**config.mk**
```make
export PLATFORM = ihp-sg13g2
export DESIGN_NAME = mem_arbiter
export DESIGN_NICKNAME = d
export VERILOG_FILES = /design/src/rtl/mem_arbiter.sv
export SDC_FILE = /design/constraint.sdc
export NUM_CORES = 1
export LEC_CHECK = 0
export BUFFER_PORTS_ARGS = -buffer_cell sg13g2_buf_1
export CAP_MARGIN = 20
export CORE_MARGIN = 17
export CORE_UTILIZATION = 49
export CTS_CLUSTER_SIZE = 7
export DETAILED_ROUTE_END_ITERATION = 16
export PLACE_DENSITY = 0.82
export SETUP_SLACK_MARGIN = 0.4
export SYNTH_ARGS = -nofsm -noshare
export SYNTH_HDL_FRONTEND = slang
export SYNTH_SLANG_ARGS = --single-unit
```
**constraint.sdc**
```tcl
create_clock -name clk -period 1.2 [get_ports clk]
set_input_delay 0.06 -clock clk [delete_from_list [all_inputs] [get_ports clk]]
set_output_delay 0.06 -clock clk [all_outputs]
set_load 0.05 [all_outputs]
```
**src/rtl/mem_arbiter.sv**
```systemverilog
// Two-port arbiter for the single-port synchronous data memory.
// One transaction at a time: IDLE -> ISSUE -> (RDWAIT) -> RESP -> IDLE, all outputs registered.
module mem_arbiter #(
  parameter int unsigned AW         = 9,
  parameter int unsigned DW         = 16,
  parameter int unsigned FIXED_PRIO = 0
) (
  input  logic          clk,
  input  logic          reset,
  input  logic          req0,
  input  logic          we0,
  input  logic [AW-1:0] addr0,
  input  logic [DW-1:0] wdata0,
  input  logic          req1,
  input  logic          we1,
  input  logic [AW-1:0] addr1,
  input  logic [DW-1:0] wdata1,
  output logic          gnt0,
  output logic          gnt1,
  output logic          done0,
  output logic          done1,
  output logic [DW-1:0] rdata,
  output logic          busy,
  output logic [1:0]    mem_cmd,
  output logic [AW-1:0] mem_addr,
  output logic [DW-1:0] write_data,
  input  logic [DW-1:0] read_data
);

  typedef enum logic [1:0] {
    S_IDLE   = 2'd0,
    S_ISSUE  = 2'd1,
    S_RDWAIT = 2'd2,
    S_RESP   = 2'd3
  } state_e;

  typedef enum logic [1:0] {
    MNONE  = 2'b00,
    MREAD  = 2'b01,
    MWRITE = 2'b10
  } cmd_e;

  state_e        state_q, state_d;
  logic          owner_q, owner_d;
  logic          last_grant_q, last_grant_d;
  logic          lat_we_q, lat_we_d;
  logic [AW-1:0] lat_addr_q, lat_addr_d;
  logic [DW-1:0] lat_wdata_q, lat_wdata_d;

  logic          gnt0_q, gnt0_d;
  logic          gnt1_q, gnt1_d;
  logic          done0_q, done0_d;
  logic          done1_q, done1_d;
  logic          busy_q, busy_d;
  cmd_e          mem_cmd_q, mem_cmd_d;
  logic [AW-1:0] mem_addr_q, mem_addr_d;
  logic [DW-1:0] write_data_q, write_data_d;
  logic [DW-1:0] rdata_q, rdata_d;

  logic          win;

  // Winning port index; only meaningful when at least one request is present.
  always_comb begin
    win = 1'b0;
    if (req0 && req1) begin
      win = (FIXED_PRIO != 0) ? 1'b0 : ~last_grant_q;
    end else begin
      win = ~req0;
    end
  end

  always_ff @(posedge clk) begin
    if (reset) begin
      state_q      <= S_IDLE;
      owner_q      <= 1'b0;
      last_grant_q <= 1'b1;
      lat_we_q     <= 1'b0;
      lat_addr_q   <= '0;
      lat_wdata_q  <= '0;
      gnt0_q       <= 1'b0;
      gnt1_q       <= 1'b0;
      done0_q      <= 1'b0;
      done1_q      <= 1'b0;
      busy_q       <= 1'b0;
      mem_cmd_q    <= MNONE;
      mem_addr_q   <= '0;
      write_data_q <= '0;
      rdata_q      <= '0;
    end else begin
      state_q      <= state_d;
      owner_q      <= owner_d;
      last_grant_q <= last_grant_d;
      lat_we_q     <= lat_we_d;
      lat_addr_q   <= lat_addr_d;
      lat_wdata_q  <= lat_wdata_d;
      gnt0_q       <= gnt0_d;
      gnt1_q       <= gnt1_d;
      done0_q      <= done0_d;
      done1_q      <= done1_d;
      busy_q       <= busy_d;
      mem_cmd_q    <= mem_cmd_d;
      mem_addr_q   <= mem_addr_d;
      write_data_q <= write_data_d;
      rdata_q      <= rdata_d;
    end
  end

  always_comb begin
    state_d      = state_q;
    owner_d      = owner_q;
    last_grant_d = last_grant_q;
    lat_we_d     = lat_we_q;
    lat_addr_d   = lat_addr_q;
    lat_wdata_d  = lat_wdata_q;
    case (state_q)
      S_IDLE: begin
        if (req0 || req1) begin
          state_d      = S_ISSUE;
          owner_d      = win;
          last_grant_d = win;
          lat_we_d     = win ? we1 : we0;
          lat_addr_d   = win ? addr1 : addr0;
          lat_wdata_d  = win ? wdata1 : wdata0;
        end
      end
      S_ISSUE:  state_d = lat_we_q ? S_RESP : S_RDWAIT;
      S_RDWAIT: state_d = S_RESP;
      S_RESP:   state_d = S_IDLE;
      default:  state_d = S_IDLE;
    endcase
  end

  // Outputs are decoded from the next state so the registered bus shows
  // ISSUE values in the very cycle the FSM is in ISSUE.
  always_comb begin
    gnt0_d       = (state_d != S_IDLE) && !owner_d;
    gnt1_d       = (state_d != S_IDLE) && owner_d;
    done0_d      = (state_d == S_RESP) && !owner_d;
    done1_d      = (state_d == S_RESP) && owner_d;
    busy_d       = (state_d != S_IDLE);
    mem_cmd_d    = MNONE;
    mem_addr_d   = mem_addr_q;
    write_data_d = write_data_q;
    rdata_d      = rdata_q;
    case (state_d)
      S_ISSUE: begin
        mem_addr_d = lat_addr_d;
        if (lat_we_d) begin
          mem_cmd_d    = MWRITE;
          write_data_d = lat_wdata_d;
        end else begin
          mem_cmd_d = MREAD;
        end
      end
      S_RDWAIT: mem_cmd_d = MREAD;
      default:  mem_cmd_d = MNONE;
    endcase
    if (state_q == S_RDWAIT) begin
      rdata_d = read_data;
    end
  end

  assign gnt0       = gnt0_q;
  assign gnt1       = gnt1_q;
  assign done0      = done0_q;
  assign done1      = done1_q;
  assign busy       = busy_q;
  assign mem_cmd    = mem_cmd_q;
  assign mem_addr   = mem_addr_q;
  assign write_data = write_data_q;
  assign rdata      = rdata_q;

  a_gnt_excl: assert property (@(posedge clk) disable iff (reset) !(gnt0_q && gnt1_q));
  a_done_excl: assert property (@(posedge clk) disable iff (reset) !(done0_q && done1_q));
  a_single_write: assert property (@(posedge clk) disable iff (reset)
    (mem_cmd_q == MWRITE) |=> (mem_cmd_q != MWRITE));

endmodule

```
# Word-level counts from Yosys, hierarchy flattened
# Cells that the tools add are included.
dict set report word_totals {
  ff_bits 78
  inputBits 72
  ram_bits 0
  latch_bits 0
  out_inout_bits 48
  n_memories 0
  wordCells 51
  romBits 0
}
dict set report op_classes {
  muxes 17
  div 0
  bitwise 2
  n_reduce_logical 11
  n_eq_ne 6
  n_lt_le_gt_ge 0
  multipliers 0
  shifts 0
  n_addsub 0
}
# op n
set op_table {}
lappend op_table {{16-bit two-way mux} 3}
lappend op_table {{9-bit two-way mux} 3}
lappend op_table {{2-bit equality test (second input constant)} 4}
lappend op_table {{2-bit one-hot mux with 4 select lines} 1}
lappend op_table {{1-bit two-way mux} 7}
lappend op_table {{1-bit logical AND} 5}
lappend op_table {{2-bit by 1-bit equality test with 1-bit output (second input constant)} 2}
lappend op_table {{2-bit two-way mux} 2}
lappend op_table {{2-bit one-hot mux with 2 select lines} 1}
lappend op_table {{2-bit AND reduction} 2}
lappend op_table {{2-bit logical NOT} 1}
lappend op_table {{1-bit inverter} 2}
lappend op_table {{2-bit nonzero test} 1}
lappend op_table {{1-bit logical NOT} 1}
lappend op_table {{1-bit logical OR} 1}

# Logic depth before layout (Yosys ltp)
# Gate-level depths: netlist (run 1).
dict set report depth {
  word_depth 7
  ltp_mapped 7
  depth_no_buf 4
}

# Worst setup path after synthesis (run 1)
# No wires, ideal clock.
dict set report synth_path {
  path_kind {reg-to-reg}
  from {reg last_grant_q}
  to {reg write_data_q[6] (netlist: write_data[6])}
  synth_period_minus_slack_ns 1.015
  setup_slack_ns 0.185
  path_stages_with_launch 8
  required_ns 1.062
  setup_time_ns 0.138
  n_path_buf 3
  t_arrival_ns 0.876
  path_cell_list {dfrbpq_1 -> nand2b_1 -> buf_2 -> and2_1 -> buf_8 -> a21oi_2 -> buf_8 -> a221oi_1}
}
dict set report synth_between {
  elab_chain_cells 6
  word_cells_on_any_way 9
  classes_between {7 x mux; 1 x bitwise; 1 x reduce/logical}
}
# element line
set synth_lines {}
lappend synth_lines {{start: declaration} 45} ;# logic last_grant_q, last_grant_d;
lappend synth_lines {{start signal: assignment} 92} ;# last_grant_q <= last_grant_d;
lappend synth_lines {{1-bit inverter (*)} 66} ;# win = (FIXED_PRIO != 0) ? 1'b0 : ~last_grant_q;
lappend synth_lines {{1-bit two-way mux (*)} 65} ;# if (req0 && req1) begin
lappend synth_lines {{1-bit two-way mux} 121} ;# lat_we_d = win ? we1 : we0;
lappend synth_lines {{1-bit two-way mux} 117} ;# if (req0 || req1) begin
lappend synth_lines {{1-bit two-way mux} 115} ;# case (state_q)
lappend synth_lines {{2-bit AND reduction (no line)} n/a}
lappend synth_lines {{end signal: assignment} 103} ;# write_data_q <= write_data_d;
lappend synth_lines {{end: declaration} 57} ;# logic [DW-1:0] write_data_q, write_data_d;
# Every way passes the cells marked *; elsewhere a longest branch is shown, timed or not.
# A chain may end at the register's enable or synchronous reset.

# Worst setup path after layout (run 1)
dict set report layout_path {
  from {reg state_q[0]}
  to {reg write_data_q[1] (netlist: write_data[1])}
}
dict set report layout_between {
  elab_chain_cells 4
  word_cells_on_any_way 10
  classes_between {4 x eq/ne; 4 x mux; 2 x reduce/logical}
}
# element line
set layout_lines {}
lappend layout_lines {{start: declaration} 43} ;# state_e state_q, state_d;
lappend layout_lines {{start signal: assignment} 90} ;# state_q <= state_d;
lappend layout_lines {{2-bit equality test, or another cell as far along} 115}
lappend layout_lines {{2-bit one-hot mux with 4 select lines} 115}
lappend layout_lines {{2-bit by 1-bit equality test with 1-bit output} 145} ;# case (state_d)
lappend layout_lines {{2-bit AND reduction (no line)} n/a}
# Parallel ways exist; a longest one is shown, timed or not.

==> reports/results.ini, run 1 <==
[timing]
drv_fanout=0
final.setup.tns_ns=0
skew_ns=0.00685
max_freq_ghz=1.01
rsz0062_at_grt=true
period_needed_ns=0.986
final.period_utilization_pct=82.2
fin_ws_ns=0.214
hold_viol=0
tightest_slew_ns=0.242
report.final.slew_viol_count=0
setup_viol=0
max_slew_margin_pct=90.3

[detailed_routing]
wire_per_inst_um=22.7
wl_metal3_um=4890
wl_metal2_um=7430
wl_metal4_um=622
top_layer_used=Metal4
antenna_left=0
drc=0
vias=3040
first_iter_violations=242
viasPerCell=5.32
first_pass_iters=4
routed_wl_um=12900

[die]
ios=120
rows=26
fp.dieH_um=137
n_tap_cell=0
start_util_pct=51.6
core_area_um2=10000
die_area_um2=18700
die_w_um=137

[synthesis]
yosysWarnings=1
synth_top_area_share_pct=50.0
synth_cell_type_count=23
syn-cell-area_um2=5190
ys_seq_area_share_pct=50.0
synth_cells=339
synth_top_area_cell=dfrbpq_1
ys_ff_latch=53
syn_avg_cell_area_um2=15.3
synth.area.top_cells=dfrbpq_1 (50%), o21ai_1 (7.5%), a21oi_1 (5.4%)

[global_routing]
grt_max_degree=9
grt_pass1_vias=2955
grt_overflow=0
grt_usage_pct=8.87
antenna_found_initial=0
grt_pass1_wl_um=19300

[clocking]
cts_buffers=9
clkLatencyLatePin_ns=0.23
cts.sinks=53
htreeDepth=3
clkTransAtPathRegs_ns=0.06
cts_root_buf=buf_4
cts_tree=done
clockBufferDepth=2

[place]
dpl.hpwl_um=9430
place_ws_ns=0.123
routabilityCongestion=0.558
placed_cells=510
port_buffers=119

[setup_path]
crit_arrival_ns=1.08
r2r_cells=6
path_max_fanout=8
worstSetupStartpointType=flip-flop
endpoint_kind=flip-flop
crit_type=flip-flop to flip-flop
cp.required_ns=1.29

[pwr]
p_per_area_nw_per_um2=627
leakage_nw=209
vdd_drop_max_uv=11100

[layout]
stdcell_count=571
diodes=0
area_growth_pct=47.1
final_util_pct=76.0
drive_gt1_share_pct=16.6
nets=638

[job]
maxCapViolations=0

[hold_path]
whs_path_depth=2
hold_class=input pin to flip-flop

[outcome]
outcome=complete, no violations

## area by class of cell
type,count,area [um2]
Sequential cell,53,2600
Clock inverter,3,16.3
Multi-Input combinational cell,210,2240
Fill cell,422,2410
Timing Repair Buffer,204,2040
Tie cell,53,385
Clock buffer,13,160
Inverter,35,191
## cell families (layout without fill, tap and decap cells)
kind of cell	Yosys count	count (layout)	synth area share [%]
AO/OA/AOI/OAI	102	102	20.3
flip-flops	53	53	50.0
other	1	53	0.140
AND/OR/NAND/NOR	108	108	18.3
buffers and inverters	75	255	11.2
## synth_stat cells (all sizes together)
library cell / number
and2: 3
a21o: 10
nor3: 1
inv: 35
nand4: 16
dfrbpq: 53
nand2b: 20
o21ai: 43
a221oi: 16
nor2b: 6
a22oi: 1
nand3b: 9
nor2: 15
buf: 40
nand3: 1
nand2: 37
tiehi: 1
a21oi: 32
## final timing paths
kind         slack, ns                  start                    endpoint
max               0.21  state_q[0]$_SDFF_PP0_  write_data[1]$_SDFFE_PP0P_
min               0.07                  reset      rdata[14]$_SDFFE_PP0P_
max reg2reg       0.21  state_q[0]$_SDFF_PP0_  write_data[1]$_SDFFE_PP0P_
min reg2reg       0.30  rdata[6]$_SDFFE_PP0P_       rdata[6]$_SDFFE_PP0P_
## state kept, by name, summed over array words and instances (netlist names)
register,count
last_grant_q,1
busy,1
lat_we_q,1
write_data,16
state_q,2
rdata,16
mem_addr,9
done1,1
mem_cmd,2
owner_q,1
gnt0,1
gnt1,1
done0,1
## cells in the final DEF, fill, tap and decap left out
cell             n
a21o_1          10
a21oi_1          7
a21oi_2         25
a221oi_1        16
a22oi_1          1
and2_1           2
and2_2           1
buf_1          162
buf_16           3
buf_2            8
buf_4           12
buf_8           16
dfrbpq_1        50
dfrbpq_2         3
dlygate4sd3_1   16
inv_1           38
nand2_1         21
nand2_2         16
nand2b_1        17
nand2b_2         3
nand3_1          1
nand3b_1         9
nand4_1         16
nor2_1          11
nor2_2           4
nor2b_1          3
nor2b_2          3
nor3_2           1
o21ai_1         43
tiehi           53
## critical path: stages (launching register included)
cell and delay [ns]:
dfrbpq_2 0.21, nor2_2 0.08, nor2b_2 0.17, buf_8 0.12, buf_4 0.11, o21ai_1 0.06
a221oi_1 0.10
## per-layer routing
metal | up-vias | global-route usage, %
Metal5 | - | 0
Metal4 | 0 | 0.147
Metal3 | 107 | 12.2
Metal2 | 1342 | 24.8
Metal1 | 1591 | -
## power by group
part	switching [mW]	internal (mW)
Sequential	0.0778	2.64
Combinational	0.796	0.552
Clock	0.390	0.322
## repair_timing
item,in CTS,in global routing
hold buffers,14,2
setup buffers,22,7
resized for setup,57,43
endpoints found under the setup margin,48,52
pin swaps,32,25
cloned,0,0
hold endpoints to repair,14,2
## stage by stage
| step | power (mW) | hold WS (ns) | cell area (um2) |
|---|---|---|---|
| floorplan | 3.51 | 0.166 | 5590 |
| global placement | 3.69 | 0.227 | 6360 |
| detailed placement | 3.72 | 0.233 | 6360 |
| CTS | 4.61 | 0.00142 | 7260 |
| global route | 4.96 | 0.0478 | 7630 |
| finish | 4.78 | 0.0704 | 7630 |
No activity file was read; power rests on OpenSTA's default activity.
==> inputs of run 2 (changes only) <==
==> constraint.sdc (replaced) <==
create_clock -name clk -period 0.95 [get_ports clk]
set_input_delay 0.0475 -clock clk [delete_from_list [all_inputs] [get_ports clk]]
set_output_delay 0.0475 -clock clk [all_outputs]
set_load 0.05 [all_outputs]
==> reports/results.ini, run 2 (synthesis results as in run 1) <==
[detailed_routing]
wl_metal4_um=3340
wl_metal3_um=7790
drc=0
vias=3935
routed_wl_um=21600
first_iter_violations=603
wl_metal2_um=10400
wire_per_inst_um=35.3
antenna_left=0
first_pass_iters=4
viasPerCell=6.42
top_layer_used=Metal5

[pwr]
p_int_mw=5.05
leakage_nw=180
clkPwrFrac_pct=13.9
switching_share_pct=28.6
power.share.sequential_pct=50.0
p_total_mw=7.08
power_switching_mw=2.02
p_per_area_nw_per_um2=767
vdd_drop_max_uv=10800
combPwrFrac_pct=36.1

[die]
die_w_um=137
rows=26
die_area_um2=18700
ios=120
core_area_um2=10000
n_tap_cell=0
start_util_pct=51.6
fp.dieH_um=137

[layout]
final_common_cell=buf_1
final_cell_mix=buf_1 (135), buf_8 (78), tiehi (53)
fill_cells=216
drive_gt1_share_pct=36.9
nets=681
stdcell_count=613
diodes=0
area_growth_pct=77.9
design_area_um2=9230

[clocking]
cts_root_buf=buf_4
clkTransAtPathRegs_ns=0.06
clockBufferDepth=2
cts_buffers=9
htreeDepth=3
cts.sinks=53
clkLatencyLatePin_ns=0.25
cts_tree=done

[place]
port_buffers=119
placed_cells=522
routabilityCongestion=0.570
place_area_um2=6650
dpl.hpwl_um=9770

[timing]
period_needed_ns=1.06
max_freq_ghz=0.943
report.final.slew_viol_count=0
rsz0062_at_grt=true
final.period_utilization_pct=112
fin_ws_ns=-0.111
whs_ns=0.0889
max_slew_margin_pct=90.0
drv_fanout=0
skew_ns=0.0130
tightest_slew_ns=0.250
hold_viol=0
setup_viol=31

[setup_path]
endpoint_kind=flip-flop
worstSetupStartpointType=flip-flop
crit_arrival_ns=1.15
path_max_fanout=3
cp.required_ns=1.04
crit_type=flip-flop to flip-flop

[job]
maxCapViolations=0

[outcome]
violations=negative setup slack
outcome=finished, violations left

[global_routing]
grt_usage_pct=12.3
grt_max_degree=9
grt_pass1_vias=3486
antenna_found_initial=0
grt_pass1_wl_um=25800
grt_overflow=0

[hold_path]
hold_class=input pin to flip-flop

## run 2: cell count changes in the layout (fill, tap and decap cells not counted), sizes merged
cell | previous run | this run
buf | 201 | 243
## run 2: power groups by stage
stage                     registers [mW]  clock network (mW)  logic, mW
final                               3.54               0.983       2.55
after global routing                3.55                1.05       2.66
after detailed placement            3.47                   0       1.36
after global placement              3.46                   0       1.32
after CTS                           3.51               0.909       2.16
after floorplan                     3.83                   0      0.662
## run 2: per-stage QoR
stage	TNS [ns]	utilization, %	setup slack (ns)
floorplan	-0.282	-	-0.0370
global placement	0	66.1	0.00818
detailed placement	-0.244	66.1	-0.0494
CTS	-0.0341	88.3	-0.0194
global route	-2.84	91.9	-0.143
finish	-1.22	91.9	-0.111
## run 2: worst max-delay path, stage by stage, from the launching register on
cell,delay [ns]
dfrbpq_2,0.19
nand2b_2,0.13
buf_8,0.10
buf_1,0.09
buf_2,0.10
nand4_1,0.07
o21ai_1,0.07
a221oi_1,0.17
## run 2: final cells by class
type / instances / area, um2 / area share, %
repair buffers: 247 / 3500 / 38.0
inverters: 35 / 192 / 2.08
clock buffers: 12 / 152 / 1.65
multi-input cells: 210 / 2300 / 24.9
clock inverters: 3 / 16.3 / 0.177
tie cells: 53 / 385 / 4.17
flip-flops and latches: 53 / 2680 / 29.0
## run 2: routing by layer
| metal | vias to the layer above | global-route usage (%) |
|---|---|---|
| Metal2 | 1860 | 34.5 |
| Metal5 | - | 0 |
| Metal4 | 7 | 1.13 |
| Metal1 | 1676 | - |
| Metal3 | 392 | 16.1 |
## run 2: repair_timing
item | CTS | global route
setup buffers | 47 | 13
gates resized for setup | 271 | 34
pin swaps | 29 | 22
endpoints found under the setup margin | 101 | 101
endpoints found under the hold margin | 16 | 0
hold buffers | 16 | 0
## run 2: path summary, 6_finish.rpt
path                                  start                         end  slack, ns  depth (start not counted)
setup / recovery  last_grant_q$_SDFFE_PP1P_  write_data[6]$_SDFFE_PP0P_      -0.11                          7
hold / removal                     addr1[5]    mem_addr[5]$_SDFFE_PP0P_       0.09                          4
setup reg to reg  last_grant_q$_SDFFE_PP1P_  write_data[6]$_SDFFE_PP0P_      -0.11                          7
hold reg to reg       rdata[9]$_SDFFE_PP0P_       rdata[9]$_SDFFE_PP0P_       0.34                          2
==> inputs of run 3 (changes only) <==
--- a/config.mk
+++ b/config.mk
@@ -12,6 +12,7 @@
 export CTS_CLUSTER_SIZE = 7
 export DETAILED_ROUTE_END_ITERATION = 16
 export PLACE_DENSITY = 0.82
+export RECOVER_POWER = 100
 export SETUP_SLACK_MARGIN = 0.4
 export SYNTH_ARGS = -nofsm -noshare
 export SYNTH_HDL_FRONTEND = slang
==> reports/results.ini, run 3 (synthesis results as in run 1) <==
[pwr]
power_switching_mw=2.03
leakage_nw=179
switching_share_pct=28.6
vdd_drop_max_uv=10700
combPwrFrac_pct=36.1
p_total_mw=7.08
p_per_area_nw_per_um2=767
clkPwrFrac_pct=13.9
power.share.sequential_pct=50.0
p_int_mw=5.05

[die]
core_area_um2=10000
start_util_pct=51.6
rows=26
die_w_um=137
ios=120
fp.dieH_um=137
die_area_um2=18700
n_tap_cell=0

[timing]
setup_viol=32
tightest_slew_ns=0.253
drv_fanout=0
report.final.slew_viol_count=0
hold_viol=0
final.setup.tns_ns=-1.26
max_freq_ghz=0.946
rsz0062_at_grt=true
fin_ws_ns=-0.107
period_needed_ns=1.06
whs_ns=0.0868
skew_ns=0.0121
max_slew_margin_pct=89.9
final.period_utilization_pct=111

[clocking]
cts_buffers=9
clkLatencyLatePin_ns=0.25
clkTransAtPathRegs_ns=0.06
clockBufferDepth=2
cts_tree=done
cts.sinks=53
cts_root_buf=buf_4
htreeDepth=3

[global_routing]
metal3_usage_pct=16.1
metal2_usage_pct=34.5
grt_max_degree=9
antenna_found_initial=0
grt_pass1_vias=3486
globalRoutemetal4Util_pct=1.13
grt_usage_pct=12.3
grt_overflow=0
grt_pass1_wl_um=25800
grt_busiest_layer=Metal2

[setup_path]
crit_type=flip-flop to flip-flop
cp.required_ns=1.04
worstSetupStartpointType=flip-flop
path_max_fanout=3
crit_arrival_ns=1.15
endpoint_kind=flip-flop

[layout]
final_cell_mix=buf_1 (135), buf_8 (78), tiehi (53)
fill_cells=220
final_util_pct=91.8
stdcell_count=613
final_common_cell=buf_1
drive_gt1_share_pct=36.2
area_growth_pct=77.8
nets=681
diodes=0
design_area_um2=9220

[hold_path]
hold_class=input pin to flip-flop

[detailed_routing]
wl_metal3_um=7890
routed_wl_um=21700
vias=3973
viasPerCell=6.48
wl_metal4_um=3510
first_pass_iters=4
wire_per_inst_um=35.3
wl_metal2_um=10200
drc=0
antenna_left=0
first_iter_violations=490

[place]
place_area_um2=6650
port_buffers=119
routabilityCongestion=0.570
place_ws_ns=-0.0494
placed_cells=522
dpl.hpwl_um=9770

[outcome]
violations=negative setup slack
outcome=finished, violations left

[job]
maxCapViolations=0

==> run 3: worst paths after layout <==
path / slack, ns / to / cells after the start / startpoint
max: -0.11 / write_data[6]$_SDFFE_PP0P_ / 7 / last_grant_q$_SDFFE_PP1P_
min: 0.09 / mem_addr[1]$_SDFFE_PP0P_ / 4 / addr1[1]
max reg2reg: -0.11 / write_data[6]$_SDFFE_PP0P_ / 7 / last_grant_q$_SDFFE_PP1P_
min reg2reg: 0.34 / rdata[9]$_SDFFE_PP0P_ / 2 / rdata[9]$_SDFFE_PP0P_
==> run 3: power groups by stage <==
| stage | registers [mW] | clock network (mW) | logic [mW] |
|---|---|---|---|
| global route | 3.55 | 1.05 | 2.66 |
| detailed placement | 3.47 | 0 | 1.36 |
| CTS | 3.51 | 0.909 | 2.16 |
| floorplan | 3.83 | 0 | 0.662 |
| global placement | 3.46 | 0 | 1.32 |
| finish | 3.54 | 0.985 | 2.56 |
==> run 3: worst max-delay path: stages, from the launching register on <==
cell	delay, ns
dfrbpq_2	0.19
nand2b_2	0.13
buf_8	0.10
buf_1	0.09
buf_2	0.10
nand4_1	0.07
o21ai_1	0.07
a221oi_1	0.16
==> run 3: timing repair <==
action | 4_1_cts | 5_1_grt
pin swaps | 29 | 22
setup buffers | 47 | 13
hold buffers | 16 | 0
hold endpoints to repair | 16 | 0
resized for setup | 271 | 34
endpoints found under the setup margin | 101 | 101
==> run 3: final cells by class <==
cell class	count	area, um2	area share (%)
multi-input combinational	210	2300	24.9
sequential	53	2670	29.0
clock buffer	12	152	1.65
timing repair buffer	247	3500	38.0
tie	53	385	4.17
clock inverter	3	16.3	0.177
inverter	35	192	2.08
==> run 3: routing by layer <==
layer	vias up	part of all wire (%)
Metal2	1869	47
Metal5	-	0.10
Metal1	1671	-
Metal4	6	16
Metal3	427	36
